<file path="src/rtl/mult_issue_ctrl_pkg.sv">
// mult_issue_ctrl_pkg: shared defaults and FSM state encoding for the multiplier issue stage
//   WIDTH_DEF          operand width
//   MULT_LATENCY_DEF   cycles from the end of mult_start until the core product is final
//   FIFO_DEPTH_DEF     operand-pair buffer entries (power of two)
//   state_e            issue FSM states
package mult_issue_ctrl_pkg;
    localparam int WIDTH_DEF        = 32;
    localparam int MULT_LATENCY_DEF = 34;
    localparam int FIFO_DEPTH_DEF   = 2;
    typedef enum logic [1:0] {
        IDLE    = 2'd0,
        ISSUE   = 2'd1,
        WAIT    = 2'd2,
        CAPTURE = 2'd3
    } state_e;
endpackage

</file>
<file path="src/rtl/mult_issue_ctrl_op_fifo.sv">
// op_fifo: synchronous show-ahead FIFO with full/empty decoded from a registered count
//   clk      system clock, rising edge
//   reset    asynchronous, active-low
//   push_i   write request, ignored when full_o
//   din_i    write data
//   pop_i    read request, ignored when empty_o
//   dout_o   head entry
//   full_o   count == DEPTH
//   empty_o  count == 0
module op_fifo #(
    parameter int DW    = 64,
    parameter int DEPTH = 2
) (
    input  logic          clk,
    input  logic          reset,
    input  logic          push_i,
    input  logic [DW-1:0] din_i,
    input  logic          pop_i,
    output logic [DW-1:0] dout_o,
    output logic          full_o,
    output logic          empty_o
);
    localparam int AW = (DEPTH > 1) ? $clog2(DEPTH) : 1;
    localparam logic [AW:0] FULL_CNT = (AW+1)'(DEPTH);

    logic [DW-1:0] mem_q [DEPTH];
    logic [AW-1:0] wr_q, wr_d, rd_q, rd_d;
    logic [AW:0]   cnt_q, cnt_d;
    logic          do_push, do_pop;

    assign full_o  = cnt_q == FULL_CNT;
    assign empty_o = cnt_q == '0;
    assign do_push = push_i && !full_o;
    assign do_pop  = pop_i && !empty_o;
    assign dout_o  = mem_q[rd_q];

    // Pointers wrap naturally because DEPTH is a power of two.
    always_comb begin
        wr_d  = do_push ? wr_q + 1'b1 : wr_q;
        rd_d  = do_pop ? rd_q + 1'b1 : rd_q;
        cnt_d = (do_push && !do_pop) ? cnt_q + 1'b1 :
                (do_pop && !do_push) ? cnt_q - 1'b1 : cnt_q;
    end

    always_ff @(posedge clk or negedge reset) begin
        if (!reset) begin
            wr_q  <= '0;
            rd_q  <= '0;
            cnt_q <= '0;
        end else begin
            wr_q  <= wr_d;
            rd_q  <= rd_d;
            cnt_q <= cnt_d;
        end
    end

    always_ff @(posedge clk) begin
        if (do_push) mem_q[wr_q] <= din_i;
    end
endmodule

</file>
<file path="src/rtl/mult_issue_ctrl.sv">
// mult_issue_ctrl: issue stage for the fixed-latency shift-add multiplier core
//   clk, reset          clock; asynchronous active-low reset
//   in_valid/in_ready   operand handshake, in_a/in_b operands buffered in op_fifo
//   mult_start          one-cycle restart pulse to the core
//   mult_x/mult_y       held operands to the core ({0,a}, b)
//   mult_resultado      core product, sampled once the latency has elapsed
//   out_valid/out_ready product handshake, out_product registered result
//   busy                FSM active or operands pending
module mult_issue_ctrl
    import mult_issue_ctrl_pkg::*;
#(
    parameter int WIDTH        = WIDTH_DEF,
    parameter int MULT_LATENCY = MULT_LATENCY_DEF,
    parameter int FIFO_DEPTH   = FIFO_DEPTH_DEF
) (
    input  logic               clk,
    input  logic               reset,
    input  logic               in_valid,
    output logic               in_ready,
    input  logic [WIDTH-1:0]   in_a,
    input  logic [WIDTH-1:0]   in_b,
    output logic               mult_start,
    output logic [2*WIDTH-1:0] mult_x,
    output logic [WIDTH-1:0]   mult_y,
    input  logic [2*WIDTH-1:0] mult_resultado,
    output logic               out_valid,
    input  logic               out_ready,
    output logic [2*WIDTH-1:0] out_product,
    output logic               busy
);
    localparam int CW = $clog2(MULT_LATENCY);
    localparam logic [CW-1:0] CNT_LOAD = CW'(MULT_LATENCY - 1);

    state_e             state_q, state_d;
    logic [CW-1:0]      cnt_q, cnt_d;
    logic [WIDTH-1:0]   a_q, a_d, b_q, b_d;
    logic               ov_q, ov_d;
    logic [2*WIDTH-1:0] prod_q, prod_d;
    logic [2*WIDTH-1:0] head;
    logic               fifo_full, fifo_empty, pop, out_free;

    op_fifo #(.DW(2*WIDTH), .DEPTH(FIFO_DEPTH)) u_fifo (
        .clk     (clk),
        .reset   (reset),
        .push_i  (in_valid),
        .din_i   ({in_a, in_b}),
        .pop_i   (pop),
        .dout_o  (head),
        .full_o  (fifo_full),
        .empty_o (fifo_empty)
    );

    assign in_ready    = !fifo_full;
    assign pop         = state_q == IDLE && !fifo_empty;
    // A new product may be captured only if the output register is free or drains this cycle.
    assign out_free    = !ov_q || out_ready;
    assign mult_start  = state_q == ISSUE;
    assign mult_x      = {{WIDTH{1'b0}}, a_q};
    assign mult_y      = b_q;
    assign out_valid   = ov_q;
    assign out_product = prod_q;
    assign busy        = state_q != IDLE || !fifo_empty;

    always_comb begin
        state_d = state_q;
        cnt_d   = cnt_q;
        case (state_q)
            IDLE:    state_d = fifo_empty ? IDLE : ISSUE;
            ISSUE: begin
                cnt_d   = CNT_LOAD;
                state_d = WAIT;
            end
            // cnt sticks at zero while the output register is still occupied.
            WAIT: begin
                cnt_d   = (cnt_q != '0) ? cnt_q - 1'b1 : cnt_q;
                state_d = (cnt_q == '0 && out_free) ? CAPTURE : WAIT;
            end
            CAPTURE: state_d = IDLE;
            default: state_d = IDLE;
        endcase
        a_d    = pop ? head[2*WIDTH-1:WIDTH] : a_q;
        b_d    = pop ? head[WIDTH-1:0] : b_q;
        // A capture in the same cycle as a drain wins, so the new product is kept.
        ov_d   = (state_q == CAPTURE) ? 1'b1 : (ov_q && out_ready) ? 1'b0 : ov_q;
        prod_d = (state_q == CAPTURE) ? mult_resultado : prod_q;
    end

    always_ff @(posedge clk or negedge reset) begin
        if (!reset) begin
            state_q <= IDLE;
            cnt_q   <= '0;
            a_q     <= '0;
            b_q     <= '0;
            ov_q    <= 1'b0;
            prod_q  <= '0;
        end else begin
            state_q <= state_d;
            cnt_q   <= cnt_d;
            a_q     <= a_d;
            b_q     <= b_d;
            ov_q    <= ov_d;
            prod_q  <= prod_d;
        end
    end
endmodule

</file>
<file path="config.mk">
export PLATFORM = asap7
export DESIGN_NAME = mult_issue_ctrl
export DESIGN_NICKNAME = d
export VERILOG_FILES = /design/src/rtl/mult_issue_ctrl_pkg.sv /design/src/rtl/mult_issue_ctrl_op_fifo.sv /design/src/rtl/mult_issue_ctrl.sv
export SDC_FILE = /design/constraint.sdc
export NUM_CORES = 1
export LEC_CHECK = 0
export ABC_AREA = 1
export BUFFER_PORTS_ARGS = -buffer_cell BUFx2_ASAP7_75t_R
export CAP_MARGIN = 20
export CORE_ASPECT_RATIO = 0.7
export CORE_MARGIN = 2.5
export CORE_UTILIZATION = 50
export CORNER = BC
export CTS_CLUSTER_DIAMETER = 8
export DETAILED_ROUTE_END_ITERATION = 6
export HOLD_SLACK_MARGIN = 2.0
export PLACE_DENSITY = 0.75
export REMOVE_ABC_BUFFERS = 1
export SYNTH_ARGS = -nofsm -noshare
export SYNTH_HDL_FRONTEND = slang
export SYNTH_SLANG_ARGS = --single-unit
</file>
<file path="constraint.sdc">
# times in ps, capacitances in fF
create_clock -name clk -period 250 [get_ports clk]
set_input_delay 37.5 -clock clk [delete_from_list [all_inputs] [get_ports clk]]
set_output_delay 37.5 -clock clk [all_outputs]
set_load 0.5 [all_outputs]
</file>
### Yosys cells after proc, flatten, opt, wreduce, memory -nomap -nowiden

Memory sizes are Yosys's and may differ from the RTL's. A register that Yosys moved wholly into a read port is not among the register bits.
Cells that the tools add are included.

| word-level totals | value |
|---|---|
| logic and storage cells | 53 |
| memory bits (writable) | 128 |
| memories kept | 1 |
| flip-flop bits (word level) | 77 |

Memory list:

| memory | depth | bits a word | rd ports | clocked after memory_dff | write ports | RTL line | RTL |
|---|---|---|---|---|---|---|---|
| u_fifo.mem_q | 2 | 64 | 1 | 1 | 1 | mult_issue_ctrl_op_fifo.sv:26 | `logic [DW-1:0] mem_q [DEPTH];` |

| cells by class | value |
|---|---|
| add/sub/neg operators | 5 |
| muxes and demuxes | 11 |
| reductions and logical operators | 24 |
| equality and inequality tests | 5 |

Operator list:

| operator | number |
|---|---|
| 6-bit case mux with 2 select lines | 1 |
| 2-bit case mux with 4 select lines | 1 |
| 2-bit nonzero test | 4 |
| 1-bit logical AND | 7 |
| 2-bit == test (second input constant) | 3 |
| 1-bit zero test | 6 |
| 6-bit zero test | 1 |
| 1-bit two-way mux | 6 |
| 6-bit two-way mux | 1 |
| 6-bit nonzero test | 1 |
| 6-bit by 1-bit subtractor with 6-bit output (second input constant) | 1 |
| 2-bit zero test | 2 |
| 2-bit two-way mux | 2 |
| 1-bit adder (second input constant) | 2 |
| 2-bit by 1-bit adder with 2-bit output (second input constant) | 1 |
| 2-bit by 1-bit == test with 1-bit output (second input constant) | 1 |
| 1-bit logical OR | 2 |
| 2-bit != test (second input constant) | 1 |
| 2-bit AND reduction | 1 |
| 2-bit by 1-bit subtractor with 2-bit output (second input constant) | 1 |

### Logic depth before layout (Yosys ltp)

Gate-level depths: netlist of run 1.

| logic depth | value |
|---|---|
| word-level depth | 7 |
| gate-level depth with buffers | 8 |
| gate-level depth less buffers | 7 |

### Hierarchy

A second synthesis of run 1 with hierarchy kept.

| second synthesis, totals | value |
|---|---|
| cell total of the unflattened synthesis | 1503 |
| area, all modules | 206.438 sq um |

Modules (own cells, without submodules):

| module | instances | area each (sq um) | cells an instance | seq. area each (sq um) |
|---|---|---|---|---|
| op_fifo | 1 | 115.459 | 866 | 38.841 |
| mult_issue_ctrl | 1 | 90.979 | 637 | 51.934 |

### Worst setup path before layout of run 1

Ideal clock, no wire load.

| timing path | value |
|---|---|
| kind | reg2reg |
| from | register u_fifo.cnt_q[0] |
| to | memory u_fifo.mem_q[1][43] |
| stages on the path, launching flop included | 7 |
| period minus slack after synthesis | 173.8 ps |
| path buffers | 2 |
| slack | 76.2 ps |
| arrival time | 158.8 ps |
| required time | 235.0 ps |
| cell sequence | DFFASRHQNx1 > NAND2x2 > NAND2x2 > NOR2x2 > BUFx4f > BUFx4f > AO21x2 |

| on the way | value |
|---|---|
| longest elaborated chain between the ends | 5 |

Ends and longest elaborated chain:

| element | RTL line | RTL |
|---|---|---|
| start: declaration | mult_issue_ctrl_op_fifo.sv:28 | `logic [AW:0] cnt_q, cnt_d;` |
| start signal: assignment | mult_issue_ctrl_op_fifo.sv:53 | `cnt_q <= cnt_d;` |
| 2-bit == test | mult_issue_ctrl_op_fifo.sv:31 | `assign full_o = cnt_q == FULL_CNT;` |
| 1-bit zero test | n/a |  |
| net in_ready | mult_issue_ctrl.sv:19 | `output logic in_ready,` |
| 1-bit logical AND | mult_issue_ctrl_op_fifo.sv:33 | `assign do_push = push_i && !full_o;` |
| 1-bit two-way mux | mult_issue_ctrl_op_fifo.sv:58 | `if (do_push) mem_q[wr_q] <= din_i;` |
| 1-bit two-way mux (implied by the code) | mult_issue_ctrl_op_fifo.sv:58 |  |
| end: declaration | mult_issue_ctrl_op_fifo.sv:26 |  |

The timed path passes the listed nets, and every way through them passes these cells.

### Final worst setup path of run 1

| timing path | value |
|---|---|
| from | register u_fifo.cnt_q[0] |
| to | output busy |

| on the way | value |
|---|---|
| longest elaborated chain between the ends | 3 |

Ends and longest elaborated chain:

| element | RTL line | RTL |
|---|---|---|
| 2-bit zero test | mult_issue_ctrl_op_fifo.sv:32 | `assign empty_o = cnt_q == '0;` |
| 1-bit zero test | mult_issue_ctrl.sv:62 | `assign busy = state_q != IDLE \|\| !fifo_empty;` |
| 1-bit logical OR | mult_issue_ctrl.sv:62 |  |
| end: declaration | mult_issue_ctrl.sv:29 | `output logic busy` |

No other way between the ends.

==> out/qor.yml, run 1 <==
port_buffers: 263
cp-startpoint: "u_fifo.cnt_q[0]$_DFFE_PN0P_"
p_leak_nw: 111
syn_to_final_growth_pct: 29.7
cp.required_ps: 213
critPathMaxFanout: 4
start_util_pct: 51.2
clk_pin_slew_worst_paths_ps: 21
grt_max_degree: 51
track_usage_pct: 8.61
status: "finished, final reports clean"
vias: 12337
crit_buf_inv: 1
syn_area_per_cell_um2: 0.140
grt_first_pass_wirelength_um: 6240
timing.final.crit_share_pct: 86.7
p_per_area_nw_per_um2: 40400
r2r-start: "u_fifo.cnt_q[1]$_DFFE_PN0P_"
vdd_ir_drop_max_mv: 19.2
io_pins: 296
cp-start-kind: "register"
crit_chain: "NAND2x1, OR2x2, BUFx2"
dpl.cell_count: 1692
synthArstFlopShare_pct: 52.4
clock.fmax_ghz: 4.61
drive_gt1_share_pct: 38.7
avgViaCountPerCell: 6.20
critPathTopFamily: "flip-flops"
drt_iter0_markers: 292
dpl_cell_area_um2: 194
stdcell_count: 1989
maxCapViolCount: 0
finalMaxSlewViolations: 0
crit_type: "register to output port"
num_antenna_cells: 0
cts_tree: "done"
htree_levels: 1
ys_seq_area_share_pct: 53.4
root_buffer: "BUFx8"
die_h_um: 20.4
ys_ff_latch: 269
cp_slowest_stage_delay_ps: 60
first_global_vias: 11686
first_pass_iters: 3
tightest_slew_ps: 126
fin_ws_ps: 33.2
dpl_worst_slack_ps: 42.7
critPathArrivalTime_ps: 179
critical-path-slowest-cell: "DFFASRHQNx1"
clock_latency_ps: 65
crit_path_end_kind: "output port"
ff2ff_setup_slack_ps: 34
max-slew-margin-rel_pct: 60.7
die_w_um: 27.0
hp-start: "out_ready"
numCtsBuffers: 15
synth_area_um2: 170
routed_wl_um: 4050
nets: 2001
clock_skew_ps: 7.90
clk_path_buf_depth: 3
hp-class: "input port to register"
hold_viol: 0
coreArea_um2: 332
synthCells: 1218
rows: 56
overflow: 0
post-route-min-period_ps: 217
cts_sinks: 269
routedWlPerCell_um: 2.04
drc_errors: 0
dp_hpwl_um: 2850
cts_setup_buffers: 0
dieArea_um2: 552
ys_types: 26
fillCellCount: 1600
gp_congestion: 0.525
fin_area_um2: 220
rsz0062_at_grt: "false"
finalSetupViolCount: 0
ant_nets: 0
yosysWarnings: 1
fin_tns_setup_ps: 0
synth-main-ff-cell: "DFFASRHQNx1"
[worst register-to-register path: stages, from the launching register on]
cell,delay (ps)
DFFASRHQNx1,56
INVx3,13
NAND2x2,11
NAND2x2,18
NOR2x2,28
BUFx6f,34
NOR2x1,31
AO21x2,15
[cell families after synthesis]
kind of cell | share of synthesized area, %
compound gates | 17.6
buf+inv | 9.42
other cells | 0.0515
flops | 53.4
xor+xnor | 0.660
simple gates | 18.8
[layout by cell type, fill, tap and decap left out]
| master | instances |
|---|---|
| OAI21x1 | 3 |
| DFFHQNx1 | 128 |
| INVx1 | 145 |
| AND2x2 | 65 |
| BUFx12 | 1 |
| NAND2x1 | 26 |
| AND3x4 | 1 |
| NOR2x1 | 261 |
| BUFx3 | 10 |
| AOI21x1 | 5 |
| INVx3 | 4 |
| NOR3x1 | 1 |
| AO21x2 | 56 |
| NOR2x2 | 2 |
| BUFx6f | 19 |
| TIELOx1 | 32 |
| BUFx2 | 535 |
| AO21x1 | 267 |
| TIEHIx1 | 141 |
| CKINVDCx5p33 | 2 |
| BUFx16f | 12 |
| BUFx8 | 5 |
| XNOR2x2 | 2 |
| DFFASRHQNx1 | 141 |
| OR2x2 | 1 |
| CKINVDCx8 | 1 |
| AND3x1 | 1 |
| BUFx24 | 1 |
| XOR2x2 | 5 |
| INVx2 | 1 |
| NAND2x2 | 3 |
[final timing paths]
path,to,depth (start not counted)
max in group asynchronous,a_q[1]$_DFFE_PN0P_,4
setup reg to reg,u_fifo.mem_q[1][13]$_DFFE_PP_,7
setup / recovery,busy,3
min in group asynchronous,out_product[1]$_DFFE_PN0P_,3
hold reg to reg,a_q[9]$_DFFE_PN0P_,2
hold / removal,out_valid$_DFFE_PN0P_,4
[synthesized netlist by cell type, types with 5 or more instances]
master,n,area (um^2)
BUFx12f,7,1.84
AO21x1,267,23.4
INVx1,146,6.39
AOI21x1,5,0.583
DFFASRHQNx1,141,53.5
DFFHQNx1,128,37.3
BUFx4f,7,0.816
AND2x2,65,5.69
BUFx3,9,0.787
NAND2x1,26,2.27
XOR2x2,5,0.802
BUFx2,72,5.25
BUFx6f,6,0.875
AO21x2,56,5.72
NOR2x1,262,22.9
[flip-flops by register name, indices dropped and copies added, names as in the netlist, 2 cells and up]
signal / flops
u_fifo.cnt_q: 2
u_fifo.mem_q: 128
out_product: 64
mult_y: 32
a_q: 32
state_q: 2
cnt_q: 6
[cell type report]
cell class	count	area, um^2	share of cell area [%]
clock inverters	6	1.18	0.536
well taps	112	3.27	1.48
flip-flops and latches	269	90.8	41.2
multi-input cells	699	63.2	28.7
repair buffers	564	43.0	19.5
clock buffers	19	5.03	2.28
tie cells	173	7.57	3.43
inverters	147	6.47	2.94
[metal layers]
layer	wire (um)	track usage, %
M2	1480	19.1
M3	1830	16.9
M4	508	3.75
M5	232	2.40
M6	0	0
M7	0	0
[metrics by stage]
stage,hold slack [ps],utilization (%),total power [mW]
floorplan,20.6,-,6.87
global placement,47.7,58.5,7.64
detailed placement,47.5,58.5,7.69
CTS,2.05,66.2,8.92
global route,1.37,66.4,9.22
finish,3.96,66.4,8.90
[power by group]
| group | total [mW] | internal, mW | switching (mW) |
|---|---|---|---|
| Combinational | 4.24 | 2.25 | 1.99 |
| Sequential | 3.50 | 2.99 | 0.517 |
| Clock | 1.16 | 0.579 | 0.576 |
[what timing repair did]
action,4_1_cts,5_1_grt
hold buffers,264,8
endpoints found under the setup margin,0,0
resized for setup,0,0
endpoints found under the hold margin,233,8
No activity file was read; power rests on OpenSTA's default activity.
==> run 2, diff against run 1 <==
CORE_MARGIN = 2   (was 2.5)
CTS_BUF_LIST = BUFx4_ASAP7_75t_R BUFx8_ASAP7_75t_R BUFx16f_ASAP7_75t_R   (was unset)
==> out/qor.yml, run 2 (synthesized netlist as in run 1, its figures left out) <==
final_core_util_pct: 66.4  # about the same
first_pass_iters: 3  # unchanged
num_antenna_cells: 0  # unchanged
clk_path_buf_depth: 3  # unchanged
final_common_cell: "BUFx2"
numCtsBuffers: 15  # unchanged
p_leak_nw: 111  # about the same
drive_gt1_share_pct: 39.2  # +0.49 points
hold_viol: 0  # unchanged
nets: 2016  # +0.75%
cts_resized: 0  # unchanged
crit_type: "register to output port"
hp-class: "input port to register"
root_buffer: "BUFx8"
crit_path_end_kind: "output port"
drc_errors: 0  # unchanged
io_pins: 296  # unchanged
track_usage_pct: 9.13  # +0.53 points
drt_iter0_markers: 249  # -15%
critPathArrivalTime_ps: 177  # -2 ps
max-slew-margin-rel_pct: 48.0  # -13 points
regMostFlops: "u_fifo.mem_q"
cp-start-kind: "register"
clock_latency_ps: 64  # -2 ps
avgViaCountPerCell: 6.26  # +0.92%
tightest_slew_ps: 167  # +40.7 ps
overflow: 0  # unchanged
fin_tns_setup_ps: 0  # unchanged
finalSetupViolCount: 0  # unchanged
dieArea_um2: 506  # -8.4%
cts_setup_buffers: 0  # unchanged
gp_congestion: 0.542  # +3.2%
cts_sinks: 269  # unchanged
finalMaxSlewViolations: 0  # unchanged
first_global_vias: 11699  # +0.11%
rsz0062_at_grt: "false"
grt_max_degree: 66  # +29%
p_per_area_nw_per_um2: 40200  # -0.47%
largest_reg_flops: 128  # unchanged
status: "finished, final reports clean"
vdd_ir_drop_max_mv: 17.4  # -9.1%
clock_skew_ps: 5.70  # -2.20 ps
layout_common_cells: "BUFx2 (538), AO21x1 (267), NOR2x1 (261)"
total_power_mw: 8.86  # -0.42%
rows: 56  # unchanged
maxCapViolCount: 0  # unchanged
coreArea_um2: 332  # unchanged
dp_hpwl_um: 2800  # -1.9%
start_util_pct: 51.2  # unchanged
cts_tree: "done"
syn_to_final_growth_pct: 29.7  # about the same
routedWlPerCell_um: 2.01  # -1.4%
port_buffers: 263  # unchanged
vias: 12545  # +1.7%
grt_first_pass_wirelength_um: 6170  # -1.1%
ant_nets: 0  # unchanged
die_h_um: 19.4  # -4.9%
cp.required_ps: 213  # about the same
clk_pin_slew_worst_paths_ps: 15  # -6 ps
post-route-min-period_ps: 215  # -2.22 ps
clock.fmax_ghz: 4.66  # +1.0%
routed_wl_um: 4030  # -0.69%
critPathMaxFanout: 4  # unchanged
timing.final.crit_share_pct: 85.8  # -0.89 points
htree_levels: 1  # unchanged
die_w_um: 26.0  # -3.7%
==> run 2: cell types whose count changed in the layout (fill, tap and decap cells not counted) <==
cell	change
BUFx12	-1
BUFx2	+3
BUFx24	-1
BUFx3	+16
BUFx6f	-4
BUFx8	-1
CKINVDCx5p33	-1
INVx2	+5
INVx3	-2
INVx4	+1
==> run 2: power breakdown <==
part           internal [mW]  switching (mW)  total [mW]  leakage [nW]
Combinational           2.26            1.99        4.25          69.8
Clock                  0.530           0.573        1.10          5.03
Sequential              2.99           0.522        3.51          36.1
==> run 2: final timing paths <==
| check | startpoint | end | slack, ps | cells after the start |
|---|---|---|---|---|
| setup / recovery | u_fifo.cnt_q[0]$_DFFE_PN0P_ | busy | 35 | 3 |
| hold / removal | in_a[16] | u_fifo.mem_q[1][48]$_DFFE_PP_ | 4 | 3 |
| setup reg to reg | u_fifo.cnt_q[0]$_DFFE_PN0P_ | u_fifo.mem_q[1][20]$_DFFE_PP_ | 37 | 6 |
| hold reg to reg | a_q[21]$_DFFE_PN0P_ | a_q[21]$_DFFE_PN0P_ | 48 | 2 |
| max in group asynchronous | reset | a_q[29]$_DFFE_PN0P_ | 153 | 4 |
| min in group asynchronous | reset | u_fifo.wr_q$_DFFE_PN0P_ | 9 | 3 |
==> run 2: repair_timing <==
action | 4_1_cts | 5_1_grt
hold endpoints to repair | 233 | 22
endpoints found under the setup margin | 0 | 0
hold buffers | 258 | 18
==> run 2: critical path, stage by stage, from the launching register on <==
cell         delay [ps]
DFFASRHQNx1          58
NAND2x1              23
OR2x2                20
BUFx2                13
==> run 2: layout make-up <==
| class | instances | area, um^2 |
|---|---|---|
| multi-input combinational | 699 | 63.2 |
| inverter | 147 | 6.47 |
| timing repair buffer | 579 | 43.7 |
| tap | 112 | 3.27 |
| fill | 1586 | 112 |
| clock buffer | 16 | 4.55 |
| clock inverter | 9 | 1.09 |
| tie | 173 | 7.57 |
| sequential | 269 | 90.8 |
==> run 2: metrics by stage <==
step	setup slack [ps]	hold slack (ps)	std cells	area (um^2)
after global placement	41.6	47.4	1703	195
after floorplan	-163	20.6	1288	168
after global routing	29.0	2.18	2004	221
final	35.4	3.91	2004	221
after detailed placement	39.1	47.6	1703	195
after CTS	34.0	2.00	1986	219
==> run 2: per-layer routing <==
metal / vias to the layer above / routed length (um) / GRT usage (%)
M1: 4903 / - / -
M2: 6652 / 1480 / 21.3
M3: 821 / 1820 / 17.8
M4: 167 / 512 / 3.20
M5: 2 / 206 / 2.50
M6: 0 / 0 / 0
M7: - / 0 / 0
==> run 3, diff against run 2 <==
CORE_ASPECT_RATIO = unset   (was 0.7)
==> out/qor.yml, run 3 (synthesized netlist as in run 1, its figures left out) <==
dpl.cell_count: 1713  # +0.59%
drt_iter0_markers: 298  # +20%
cp.required_ps: 213  # about the same
coreArea_um2: 332  # about the same
numCtsBuffers: 30  # +15
start_util_pct: 51.2  # about the same
finalMaxSlewViolations: 0  # unchanged
cts_sinks: 269  # unchanged
largest_reg_flops: 128  # unchanged
grt_first_pass_wirelength_um: 6510  # +5.5%
clock.fmax_ghz: 4.43  # -5.0%
regMostFlops: "u_fifo.mem_q"
cts_resized: 0  # unchanged
drc_errors: 0  # unchanged
first_global_vias: 12421  # +6.2%
clock_skew_ps: 5.84  # +0.136 ps
clock_latency_ps: 76  # +12 ps
hp-class: "input port to register"
critPathArrivalTime_ps: 188  # +11 ps
p_per_area_nw_per_um2: 40800  # +1.5%
cts_tree: "done"
fillCellCount: 1469  # -7.4%
hold_viol: 0  # unchanged
status: "finished, final reports clean"
maxCapViolCount: 0  # unchanged
clk_pin_slew_worst_paths_ps: 12  # -3 ps
routedWlPerCell_um: 1.95  # -2.7%
dieArea_um2: 504  # -0.46%
post-route-min-period_ps: 226  # +11.2 ps
layout_common_cells: "BUFx2 (718), AO21x1 (267), NOR2x1 (261)"
hold_slack_ps: 9.52  # +5.61 ps
finalSetupViolCount: 0  # unchanged
ant_nets: 0  # unchanged
wl_m2_um: 1520  # +2.3%
vias: 13634  # +8.7%
avgViaCountPerCell: 6.13  # -2.1%
routed_wl_um: 4350  # +8.0%
fin_tns_setup_ps: 0  # unchanged
grt_max_degree: 65  # -1.5%
clk_path_buf_depth: 3  # unchanged
wl_m4_um: 632  # +23%
stdcell_count: 2225  # +11%
critPathMaxFanout: 4  # unchanged
max-slew-margin-rel_pct: 47.8  # -0.19 points
htree_levels: 1  # unchanged
cts_hold_buf: 355  # +38%
dp_hpwl_um: 2650  # -5.3%
tightest_slew_ps: 167  # +0.605 ps
crit_path_end_kind: "output port"
total_power_mw: 9.60  # +8.3%
final_common_cell: "BUFx2"
syn_to_final_growth_pct: 38.5
rsz0062_at_grt: "false"
die_h_um: 22.4  # +16%
track_usage_pct: 9.74  # +0.61 points
m3_length_um: 2020  # +11%
first_pass_iters: 4  # +1
crit_type: "register to output port"
die_w_um: 22.4  # -14%
vdd_ir_drop_max_mv: 9.92  # -43%
port_buffers: 263  # unchanged
rows: 67  # +20%
p_leak_nw: 119  # +7.3%
drive_gt1_share_pct: 44.7  # +5.5 points
io_pins: 296  # unchanged
num_antenna_cells: 0  # unchanged
root_buffer: "BUFx4"
gp_congestion: 0.553  # +2.1%
timing.final.crit_share_pct: 90.3  # +4.5 points
nets: 2199  # +9.1%
cp-start-kind: "register"
overflow: 0  # unchanged
cts_setup_buffers: 0  # unchanged
[run 3: cell types whose count changed in the layout (fill, tap and decap cells not counted)]
| cell | before | now |
|---|---|---|
| BUFx2 | 538 | 718 |
| BUFx8 | 4 | 36 |
| INVx2 | 6 | 5 |
| INVx1 | 145 | 151 |
| CKINVDCx5p33 | 1 | 0 |
| BUFx16f | 12 | 0 |
| BUFx3 | 26 | 14 |
| INVx4 | 1 | 0 |
| BUFx4 | 0 | 9 |
| CKINVDCx8 | 1 | 0 |
[run 3: final cells by class]
class,instances,area (um^2),area share [%]
clock buffer,45,7.22,3.07
timing repair buffer,747,55.8,23.7
clock inverter,11,0.569,0.242
tie,173,7.57,3.21
multi-input combinational,699,63.2,26.8
sequential,269,90.8,38.6
inverter,147,6.47,2.75
tap,134,3.91,1.66
[run 3: path summary, 6_finish.rpt]
check | startpoint | end | slack, ps | cells past startpoint
setup / recovery | u_fifo.cnt_q[0]$_DFFE_PN0P_ | busy | 24 | 3
hold / removal | in_valid | u_fifo.wr_q$_DFFE_PN0P_ | 10 | 4
setup reg to reg | state_q[0]$_DFF_PN0_ | a_q[24]$_DFFE_PN0P_ | 31 | 6
hold reg to reg | a_q[31]$_DFFE_PN0P_ | a_q[31]$_DFFE_PN0P_ | 48 | 2
max in group asynchronous | reset | mult_y[27]$_DFFE_PN0P_ | 160 | 5
min in group asynchronous | reset | cnt_q[4]$_DFFE_PN0P_ | 17 | 5
[run 3: worst max-delay path: stages (launching register included)]
cell	delay, ps
DFFASRHQNx1	57
NAND2x1	23
OR2x2	20
BUFx2	13
[run 3: power breakdown]
group / internal (mW) / switching [mW] / leakage (nW)
Combinational: 2.61 / 2.15 / 76.5
Clock: 0.746 / 0.572 / 6.44
Sequential: 2.99 / 0.521 / 36.1
[run 3: metrics by stage]
step / cell area, um^2 / worst slack [ps] / util (%)
3_5_place_dp: 194 / 46.8 / 58.5
6_report: 235 / 24.2 / 70.9
4_1_cts: 228 / 21.6 / 68.7
3_3_place_gp: 194 / 49.2 / 58.5
2_1_floorplan: 168 / -163 / -
5_1_grt: 235 / 15.1 / 70.9
[run 3: per-layer routing]
metal  up-vias  global-route usage, %  part of all wire [%]
M6           0                      0                     0
M1        5285                      -                     -
M5           2                   2.31                   4.0
M2        7157                   22.2                    35
M4         175                   3.94                    15
M3        1015                   19.2                    47
M7           -                      0                     0
